$ cat config.mk
export PLATFORM = ihp-sg13g2
export DESIGN_NAME = logistic_snd_multi
export DESIGN_NICKNAME = d
export VERILOG_FILES = /design/src/rtl/logistic_snd_multi.sv
export SDC_FILE = /design/constraint.sdc
export NUM_CORES = 1
export LEC_CHECK = 0
export ABC_AREA = 0
export ABC_CLOCK_PERIOD_IN_PS = 5200
export BUFFER_PORTS_ARGS = -buffer_cell sg13g2_buf_1
export CAP_MARGIN = 20
export CORE_ASPECT_RATIO = 1.1
export CORE_MARGIN = 24
export CORE_UTILIZATION = 52
export CTS_CLUSTER_DIAMETER = 200
export DETAILED_ROUTE_END_ITERATION = 16
export HOLD_SLACK_MARGIN = 0.05
export PLACE_DENSITY = 0.69
export SYNTH_ARGS = -nofsm -noshare
export SYNTH_HDL_FRONTEND = slang
export SYNTH_SLANG_ARGS = --single-unit
export TNS_END_PERCENT = 10
$ cat constraint.sdc
create_clock -name clk -period 5.2 [get_ports clk]
set_clock_uncertainty 0.2 [all_clocks]
set_input_delay 1.04 -clock clk [delete_from_list [all_inputs] [get_ports clk]]
set_output_delay 1.04 -clock clk [all_outputs]
set_load 0.02 [all_outputs]
$ cat src/rtl/logistic_snd_multi.sv
// rtl/logistic_snd_multi.sv - logistic-map sonifier: paced fixed-point map, r sweep, oscillator bank, sigma-delta mix
module logistic_snd_multi #(
    parameter int N_OSC      = 4,
    parameter int FRAC       = 8,
    parameter int PHASE_BITS = 12,
    parameter int PHASE_DEC  = 7,
    parameter int ITER_DIV   = 4096,
    parameter int LO_INC     = 8,
    parameter int HI_INC     = 48,
    parameter int R_INIT     = 272
) (
    input  logic              clk,
    input  logic              reset,
    input  logic [1:0]        mode,
    input  logic [FRAC+1:0]   r_lo,
    input  logic [FRAC+1:0]   r_hi,
    input  logic [FRAC+1:0]   r_step,
    input  logic [15:0]       iter_per_r,
    input  logic [N_OSC-1:0]  chan_en,
    output logic              snd,
    output logic [FRAC-1:0]   x_out,
    output logic [FRAC+1:0]   r_out,
    output logic              x_valid
);

    localparam int DW = $clog2(ITER_DIV);
    localparam int PW = (N_OSC > 1) ? $clog2(N_OSC) : 1;
    localparam int CW = $clog2(N_OSC + 1);
    localparam int AW = $clog2(2 * N_OSC);
    localparam int SW = PHASE_BITS + FRAC;

    localparam logic [DW-1:0]   DIV_LAST = DW'(ITER_DIV - 1);
    localparam logic [FRAC-1:0] X_INIT   = {1'b1, {(FRAC-1){1'b0}}};
    localparam logic [FRAC:0]   X_ONE    = {1'b1, {FRAC{1'b0}}};
    localparam logic [FRAC+3:0] X_MAX    = {4'b0000, {FRAC{1'b1}}};
    localparam logic [SW-1:0]   SPAN     = SW'(HI_INC - LO_INC);

    logic [FRAC-1:0]       x;
    logic [FRAC+1:0]       r;
    logic                  dir_up;
    logic [DW-1:0]         div_cnt;
    logic [15:0]           iter_cnt;
    logic [PW-1:0]         ptr;
    logic [PHASE_DEC-1:0]  step_cnt;
    logic [PHASE_BITS-1:0] phase [N_OSC];
    logic [PHASE_BITS-1:0] freq  [N_OSC];
    logic [AW-1:0]         acc;

    logic                  pause;
    logic                  tick;
    logic                  strobe;
    logic [15:0]           ipr_m1;

    assign x_out  = x;
    assign r_out  = r;
    assign pause  = (mode == 2'd3);
    assign tick   = !pause && (div_cnt == DIV_LAST);
    assign strobe = &step_cnt;
    assign ipr_m1 = (iter_per_r == 16'd0) ? 16'd0 : iter_per_r - 16'd1;

    // Map step y = r*x*(1-x), clamped to [1, 2^FRAC-1] so the orbit never sticks at 0.
    logic [FRAC:0]        xc;
    logic [2*FRAC+1:0]    prod1;
    logic [FRAC:0]        t;
    logic [2*FRAC+3:0]    prod2;
    logic [FRAC+3:0]      y_full;
    logic [FRAC-1:0]      y;

    always_comb begin
        xc     = X_ONE - {1'b0, x};
        prod1  = (2*FRAC+2)'(x) * (2*FRAC+2)'(xc);
        t      = (FRAC+1)'(prod1 >> FRAC);
        prod2  = (2*FRAC+4)'(r) * (2*FRAC+4)'(t);
        y_full = (FRAC+4)'(prod2 >> FRAC);
        if (y_full > X_MAX) begin
            y = '1;
        end else if (y_full == '0) begin
            y = FRAC'(1);
        end else begin
            y = y_full[FRAC-1:0];
        end
    end

    logic [FRAC+2:0] r_sum;
    logic [FRAC+2:0] lo_sum;
    logic [FRAC+1:0] r_next;
    logic            dir_next;

    always_comb begin
        r_sum    = {1'b0, r} + {1'b0, r_step};
        lo_sum   = {1'b0, r_lo} + {1'b0, r_step};
        r_next   = r;
        dir_next = dir_up;
        case (mode)
            2'd1: begin
                if ((r < r_lo) || (r_sum > {1'b0, r_hi})) begin
                    r_next = r_lo;
                end else begin
                    r_next = r_sum[FRAC+1:0];
                end
            end
            2'd2: begin
                if (dir_up) begin
                    if (r_sum >= {1'b0, r_hi}) begin
                        r_next   = r_hi;
                        dir_next = 1'b0;
                    end else begin
                        r_next = r_sum[FRAC+1:0];
                    end
                end else begin
                    if ({1'b0, r} <= lo_sum) begin
                        r_next   = r_lo;
                        dir_next = 1'b1;
                    end else begin
                        r_next = r - r_step;
                    end
                end
            end
            default: ;
        endcase
    end

    logic [SW-1:0]         span_x;
    logic [PHASE_BITS-1:0] freq_val;
    logic [CW-1:0]         c;
    logic [AW-1:0]         s;

    always_comb begin
        span_x   = SPAN * SW'(x);
        freq_val = PHASE_BITS'(LO_INC) + PHASE_BITS'(span_x >> FRAC);
        c = '0;
        for (int i = 0; i < N_OSC; i++) begin
            c = c + CW'(phase[i][PHASE_BITS-1] & chan_en[i]);
        end
        s = acc + AW'(c);
    end

    always_ff @(posedge clk) begin
        if (reset) begin
            x        <= X_INIT;
            r        <= (FRAC+2)'(R_INIT);
            dir_up   <= 1'b1;
            div_cnt  <= '0;
            iter_cnt <= '0;
            ptr      <= '0;
            step_cnt <= '0;
            acc      <= '0;
            snd      <= 1'b0;
            x_valid  <= 1'b0;
            for (int i = 0; i < N_OSC; i++) begin
                phase[i] <= '0;
                freq[i]  <= PHASE_BITS'(LO_INC);
            end
        end else begin
            if (!pause) begin
                div_cnt <= (div_cnt == DIV_LAST) ? '0 : div_cnt + 1'b1;
            end
            x_valid <= tick;
            if (tick) begin
                x <= y;
                if (iter_cnt >= ipr_m1) begin
                    iter_cnt <= '0;
                    r        <= r_next;
                    dir_up   <= dir_next;
                end else begin
                    iter_cnt <= iter_cnt + 16'd1;
                end
            end
            // The x_valid cycle already holds the new x, so the freq slot is loaded from it here.
            if (x_valid) begin
                freq[ptr] <= freq_val;
                ptr       <= (ptr == PW'(N_OSC - 1)) ? '0 : ptr + 1'b1;
            end
            step_cnt <= step_cnt + 1'b1;
            if (strobe) begin
                for (int i = 0; i < N_OSC; i++) begin
                    phase[i] <= phase[i] + freq[i];
                end
            end
            if (s >= AW'(N_OSC)) begin
                acc <= s - AW'(N_OSC);
                snd <= 1'b1;
            end else begin
                acc <= s;
                snd <= 1'b0;
            end
        end
    end

endmodule
==> impl_metrics.ini, run 1 <==
[timing]
fin_crit_sh_pct = 95.40
drv_slew = 0
drv_fanout = 1
holdWs_ns = 0.1007
timing.fmax_mhz = 201.6
tns_ns = 0
hold_viol_final = 0
setup_violations = 0
setup_ws_ns = 0.2390
slew_headroom_pct = 81.73
worst_pin_slew_ns = 0.4581
fin_crit_ns = 4.961

[drt]
drc = 0
via_per_inst = 6.102
drt-initial-drc-count = 942
ant_nets = 0
dr.pass1.iters = 5
routed_wl_um = 53520
num_vias = 14830
routedWlPerCell_um = 22.02

[die]
die_h_um = 286.2
dieArea_sq_um = 75690
ios = 74
n_tap_cell = 0
die_x_um = 264.5
rows = 62
start_util_pct = 52.85
core_area_sq_um = 50730

[layout]
layout-drive-gt1-share_pct = 5.844
fin_cells = 2430
final_nets = 2482
area.growth.synth_to_final_pct = 9.927
antennaDiodeCount = 0
layout_common_cells = nor2_1, buf_1, nand2_1
fin_area_sq_um = 29470
final_common_cell = nor2_1
nFillCells = 2891

[clock_network]
clkLatencyLatePin_ns = 0.37
clock_path_buffers = 3
cts_sinks = 132
cts_tree = built
htreeDepth = 5
clk_pin_slew_ns = 0.03
cts-root-buf = buf_8
ctsHoldBuffers = 0
cts_made_buffers = 49

[global_route]
antenna_found_initial = 0
grt_pass1_wl_um = 84160
overflow = 0
grt_max_degree = 17
gr-usage-all-layers_pct = 9.013
first_global_vias = 14050

[worst_setup_path]
crit_start = x_out[2]
crit_path_end_kind = flop
worstPathArrival_ns = 5.01
cp-start-kind = flop
crit_slowest_cell = dfrbpq_1
crit_path_end = x_out[0]
path_common_cell = buf_1
r2r-start = x_out[2]
max_stage_delay_ns = 0.24
criticalPathCategory = flop to flop
cp_max_fo = 8
rr_worst_depth = 34
rrSetupSlack_ns = 0.24
required_ns = 5.24
r2r-end = x_out[0]

[synthesis]
synth_cell_type_count = 36
ys_ff_latch = 132
synth.avg_cell_area_sq_um = 12.11
netlist_area_sq_um = 26810
syn-instance-count = 2214
synth_seq_area_share_pct = 24.12
yosysWarnings = 1

[power_and_ir_drop]
p_leak_uw = 1.457
pwr_density_cell_nw_per_um2 = 95.62
vdd_drop_max_mv = 3.568

[worst_hold_path]
hp-class = flop to flop

[place]
gp_congestion = 0.5228
dpl_cell_area_sq_um = 27200
place_inst = 2306
portBuffers = 73
dpl_worst_slack_ns = 0.1586
dpl.hpwl_um = 42410

[flow_run]
maxCapViolCount = 0

[outcome]
status = finished, violations left
failed_checks = fanout limit
## what timing repair did
action                                  CTS  global route
setup buffers                             0            72
resized for setup                         0            53
endpoints found under the setup margin    0             7
## area by class of cell
class	instances	area, sq um	area share (%)
repair buffers	309	2397	8.132
clock inverters	4	21.77	0.07387
clock buffers	49	1504	5.103
multi-input cells	1728	17710	60.08
flip-flops and latches	132	6470	21.95
tie cells	132	958.0	3.250
inverters	76	415.5	1.410
## flip-flops by register name, indices dropped and copies added (netlist names), 2 cells and up
register  cells
iter_cnt     16
acc           2
phase        48
step_cnt      7
x_out         8
div_cnt      12
r_out        10
ptr           2
freq         24
## worst min path at each step
stage	startpoint	end	slack [ns]	depth (start not counted)
3_3_place_gp	step_cnt[0]	step_cnt[0]	0.09	1
4_1_cts	acc[1]	snd	0.1	2
2_1_floorplan	freq[2][5]	freq[2][5]	0.08	2
6_report	acc[1]	snd	0.10	2
5_1_grt	acc[1]	snd	0.08	2
3_5_place_dp	step_cnt[0]	step_cnt[0]	0.1	1
## power by group
group          total (uW)  internal, uW  switching, uW
registers            1370          1370           2.34
clock network        1290           913            376
logic                 154          60.8           93.2
total                2820          2350            471
## routing by layer
metal	routed length, um	GRT usage, %	share of wire [%]	vias up
Metal5	12	0	0.022	-
Metal2	28090	22.88	52	6614
Metal3	22390	13.99	42	464
Metal4	3026	0.1144	5.7	6
Metal1	-	-	-	7745
## logic make-up (layout without fill, tap and decap cells)
group / Yosys count / in the layout / synth area share, %
multiplexers: 47 / 47 / 3.181
other: 1 / 132 / 0.02707
AND/OR/NAND/NOR: 935 / 935 / 29.83
XOR/XNOR: 253 / 253 / 13.70
buffers and inverters: 353 / 438 / 10.28
AO/OA/AOI/OAI: 493 / 493 / 18.87
flip-flops: 132 / 132 / 24.12
## cell usage after synthesis, drive strengths merged
master / number / area share [%]
a22oi: 38 / 1.5
nand2b: 55 / 1.9
a21o: 56 / 2.7
or2: 35 / 1.2
nand3: 69 / 2.3
or3: 15 / 0.71
nand3b: 15 / 0.71
dfrbpq: 132 / 24
nor2b: 51 / 1.7
and2: 55 / 1.9
a21oi: 172 / 5.9
nor2: 277 / 7.5
and3: 20 / 0.95
o21ai: 175 / 5.9
inv: 76 / 1.5
a221oi: 52 / 2.8
nand4: 24 / 0.97
nand2: 224 / 6.1
xor2: 79 / 4.3
xnor2: 174 / 9.4
mux2: 47 / 3.2
and4: 11 / 0.60
or4: 5 / 0.27
nor3: 55 / 1.9
tiehi: 1 / 0.027
nor4: 24 / 1.1
buf: 277 / 8.7
## worst max-delay path: cells and delay by family (launching register included)
kind	cells	cell delay, ns
buffers and inverters	8	0.98
flip-flops	1	0.24
XOR/XNOR	3	0.51
AO/OA/AOI/OAI	14	1.52
AND/OR/NAND/NOR	9	1.38
## stage by stage
| stage | power, uW | utilization [%] |
|---|---|---|
| final | 2818 | 58.10 |
| after global routing | 2906 | 58.10 |
| after CTS | 2829 | 56.62 |
| after detailed placement | 1536 | 53.61 |
| after global placement | 1533 | 53.61 |
| after floorplan | 1507 | - |
No activity file was read; power rests on OpenSTA's default activity.
==> run 2: changes to the inputs <==
Settings changed: CORE_UTILIZATION 52 to 40, PLACE_DENSITY 0.69 to unset.
==> run 2 against run 1 <==
The run still ends with fanout limit unresolved. Hold slack worse by 0.0015 ns. Register-to-register slack hardly changed. Total power is 0.69% higher. Clock-buffer cell count stayed put.
==> impl_metrics.ini, run 2 (synthesis results as in run 1) <==
[clock_network]
ctsHoldBuffers = 0
clock_path_buffers = 3
clkLatencyLatePin_ns = 0.37
cts-root-buf = buf_8
cts_sinks = 132
clk_pin_slew_ns = 0.03
cts_made_buffers = 49
cts_tree = built
htreeDepth = 5

[die]
die_x_um = 294.9
ios = 74
n_tap_cell = 0
die_h_um = 319.5
rows = 71
start_util_pct = 40.49
core_area_sq_um = 66210
dieArea_sq_um = 94220

[timing]
setup_violations = 0
holdWs_ns = 0.09916
hold_viol_final = 0
grt_setup_unrepaired = yes
drv_slew = 0
fin_crit_sh_pct = 95.63
fin_crit_ns = 4.973
drv_fanout = 1
worst_pin_slew_ns = 0.4813
timing.fmax_mhz = 201.1
setup_ws_ns = 0.2273
tns_ns = 0
slew_headroom_pct = 80.81

[flow_run]
maxCapViolCount = 0

[global_route]
antenna_found_initial = 0
grt_max_degree = 17
overflow = 0
grt_pass1_wl_um = 87800
first_global_vias = 14290
gr-usage-all-layers_pct = 7.518

[power_and_ir_drop]
p_leak_uw = 2.395
vdd_drop_max_mv = 2.366
pwr_density_cell_nw_per_um2 = 96.37
total_power_uw = 2838

[layout]
multi_input_area_sq_um = 17650
final_nets = 2486
top_register = phase
largestRegisters = phase (48), freq (24), iter_cnt (16)
fin_area_sq_um = 29450
layout-drive-gt1-share_pct = 5.423
area.growth.synth_to_final_pct = 9.825
layout_common_cells = nor2_1, buf_1, nand2_1
final_common_cell = nor2_1
antennaDiodeCount = 0
seqCellArea_sq_um = 6476
largest_register_ffs = 48
nFillCells = 4237

[worst_setup_path]
path_common_cell = a221oi_1
max_stage_delay_ns = 0.32
worst-path-buf-inv = 4
criticalPathCategory = flop to flop
required_ns = 5.23
cp-start-kind = flop
worstPathArrival_ns = 5.01
crit_slowest_cell = a221oi_1
cp_max_fo = 8
cp_top_family = compound AO/OA/AOI/OAI gates
crit_path_end_kind = flop

[place]
gp_congestion = 0.5268
dpl.hpwl_um = 43910
dpl_cell_area_sq_um = 27290
dpl_worst_slack_ns = 0.05052
portBuffers = 73

[drt]
via_per_inst = 6.155
drt-initial-drc-count = 846
num_vias = 14980
ant_nets = 0
routed_wl_um = 55840
routedWlPerCell_um = 22.94
dr.pass1.iters = 4
drc = 0

[outcome]
failed_checks = fanout limit
status = finished, violations left

[worst_hold_path]
hp-class = flop to flop
run 2: changes by cell type in the layout (fill, tap and decap cells not counted), sizes merged:
cell  previous run  this run
buf            358       362
run 2: per-layer routing:
| metal | track usage [%] | wire [um] | share of wire (%) |
|---|---|---|---|
| Metal2 | 19.34 | 30050 | 54 |
| Metal4 | 0.05858 | 2792 | 5.0 |
| Metal5 | 0 | 24 | 0.043 |
| Metal3 | 11.42 | 22970 | 41 |
run 2: power breakdown:
part           total, uW  switching, uW  internal, uW
sequential          1370           2.32          1370
combinational        155           94.1          60.6
clock               1310            394           913
run 2: per-stage QoR:
stage / utilization, % / std cells
2_1_floorplan: - / 2345
3_3_place_gp: 41.22 / 2317
3_5_place_dp: 41.22 / 2317
4_1_cts: 43.52 / 2370
5_1_grt: 44.47 / 2434
6_report: 44.47 / 2434
run 2: path summary, 6_finish.rpt:
path | start | to | slack, ns | depth (start not counted)
max | x_out[5] | x_out[0] | 0.23 | 30
min | step_cnt[0] | step_cnt[0] | 0.1 | 1
max reg2reg | x_out[5] | x_out[0] | 0.23 | 30
min reg2reg | step_cnt[0] | step_cnt[0] | 0.1 | 1
run 2: area by class of cell:
class	instances	share of cell area [%]
Timing Repair Buffer	313	8.225
Tie cell	132	3.253
Clock buffer	49	5.108
Clock inverter	4	0.07394
Multi-Input combinational cell	1728	59.94
Inverter	76	1.405
Sequential cell	132	21.99
run 2: timing repair:
| action | CTS | global route |
|---|---|---|
| setup buffers | 0 | 64 |
| endpoints found under the setup margin | 0 | 11 |
| resized for setup | 0 | 46 |
==> run 3: changes to the inputs <==
Settings changed: CORE_MARGIN 24 to 22, MAX_ROUTING_LAYER set to Metal4, SLEW_MARGIN set to 20.
==> run 3 against run 2 <==
The flow still finishes with violations (fanout limit). Flip-flop and latch count did not move. Fmax rose by 2.5%. Register-to-register slack improved by 0.12 ns. Clock power barely moved. Hold slack got worse by 0.0024 ns. Sequential share of layout area rose by 0.20 points. Setup slack improved by 0.12 ns. Cell count fell by 1.2%. Global-route usage rose by 2.8 points. Total power fell by 0.63%. Critical endpoint unchanged. Largest cell class unchanged. Highest routed layer is now Metal4.
==> impl_metrics.ini, run 3 (synthesis results as in run 1) <==
[global_route]
overflow = 0
first_global_vias = 14070
gr-usage-all-layers_pct = 10.35
antenna_found_initial = 0
grt_max_degree = 17
grt_pass1_wl_um = 85330

[clock_network]
cts_sinks = 132
htreeDepth = 5
cts_made_buffers = 49
clkLatencyLatePin_ns = 0.36
cts_tree = built
clock_path_buffers = 3
ctsHoldBuffers = 0
clk_pin_slew_ns = 0.03
cts-root-buf = buf_8

[layout]
fin_util_pct = 44.05
largest_register_ffs = 48
area.growth.synth_to_final_pct = 8.790
top_register = phase
nFillCells = 4193
layout-drive-gt1-share_pct = 4.615
final_common_cell = nor2_1
seqCellArea_sq_um = 6474
antennaDiodeCount = 0
layout_common_cells = nor2_1, buf_1, nand2_1
final_nets = 2457
largestRegisters = phase (48), freq (24), iter_cnt (16)
fin_cells = 2405
multi_input_area_sq_um = 17630

[worst_hold_path]
min_to = step_cnt[0]
hold_depth = 1
min_from = step_cnt[0]
hp-class = flop to flop

[die]
ios = 74
core_area_sq_um = 66210
n_tap_cell = 0
die_x_um = 290.9
die_h_um = 315.5
dieArea_sq_um = 91780
start_util_pct = 40.49
rows = 71

[timing]
setup_violations = 0
fin_crit_sh_pct = 93.27
holdWs_ns = 0.09675
tns_ns = 0
slew_headroom_pct = 82.12
timing.fmax_mhz = 206.2
worst_pin_slew_ns = 0.4483
drv_slew = 0
grt_setup_unrepaired = no
fin_crit_ns = 4.850
drv_fanout = 1
hold_viol_final = 0

[worst_setup_path]
cp_max_fo = 8
path_common_cell = a221oi_1
rrSetupSlack_ns = 0.35
cp-start-kind = flop
r2r-start = x_out[7]
required_ns = 5.24
criticalPathCategory = flop to flop
crit_slowest_cell = dfrbpq_1
rr_worst_depth = 32
max_stage_delay_ns = 0.26
worstPathArrival_ns = 4.89
r2r-end = x_out[0]
crit_path_end_kind = flop

[drt]
dr_wl_metal3_um = 22020
routed_wl_um = 53630
routedWlPerCell_um = 22.30
dr_wl_metal4_um = 2239
drc = 0
num_vias = 14770
ant_nets = 0
wl_metal2_um = 29370
dr.pass1.iters = 5
drt-initial-drc-count = 644
via_per_inst = 6.143

[place]
place_inst = 2321
dpl.hpwl_um = 43300
portBuffers = 73
gp_congestion = 0.6798

[outcome]
failed_checks = fanout limit
status = finished, violations left

[power_and_ir_drop]
p_leak_uw = 2.421
vdd_drop_max_mv = 1.586
pwr_density_cell_nw_per_um2 = 96.68

[flow_run]
maxCapViolCount = 0
## run 3: cell count changes in the layout (fill, tap and decap cells not counted), sizes merged
cell	previous run	this run
buf	362	333
## run 3: report_power, final
| part | total, uW | internal (uW) | switching (uW) |
|---|---|---|---|
| registers | 1370 | 1370 | 2.19 |
| logic | 152 | 60.4 | 91.3 |
| clock network | 1290 | 913 | 379 |
## run 3: metrics by stage
stage | setup slack (ns) | area [sq um] | power, uW
after detailed placement | 0.06600 | 27300 | 1534
after global placement | 0.1922 | 27300 | 1530
after floorplan | 0.6876 | 27760 | 1507
final | 0.3500 | 29170 | 2820
after global routing | 0.0001186 | 29170 | 2905
after CTS | 0.1015 | 28830 | 2838
## run 3: layout make-up
cell class                 instances  area share (%)
multi-input combinational       1728           60.44
inverter                          76           1.418
timing repair buffer             284           7.433
clock buffer                      49           5.156
sequential                       132           22.19
tie                              132           3.284
clock inverter                     4         0.07464
## run 3: how the worst max path moves through the flow
stage | from | to | slack [ns] | cells past startpoint
after detailed placement | iter_per_r[0] | r_out[1] | 0.07 | 28
after global routing | x_out[6] | x_out[0] | 0.0001 | 32
after CTS | x_out[1] | x_out[7] | 0.10 | 30
final | x_out[7] | x_out[0] | 0.35 | 32
after floorplan | x_out[1] | x_out[0] | 0.69 | 31
after global placement | iter_per_r[0] | r_out[1] | 0.19 | 28
## run 3: repair_timing
item / in CTS / in global routing
setup buffers: 0 / 32
endpoints found under the setup margin: 0 / 9
resized for setup: 0 / 24
## run 3: layer usage
metal | part of all wire [%] | up-vias | track usage [%]
Metal1 | - | 7711 | -
Metal3 | 41 | 387 | 11.05
Metal5 | 0 | - | -
Metal4 | 4.2 | 0 | 0.07597
Metal2 | 55 | 6675 | 19.74
## run 3: critical path, delay by kind of cell, from the launching register on
kind / cells / cell delay, ns
AOI/OAI and AO/OA: 16 / 2.07
and+or+nand+nor: 8 / 1.01
buffers and inverters: 7 / 1.00
DFF: 1 / 0.26
xor gates and xnor gates: 1 / 0.16
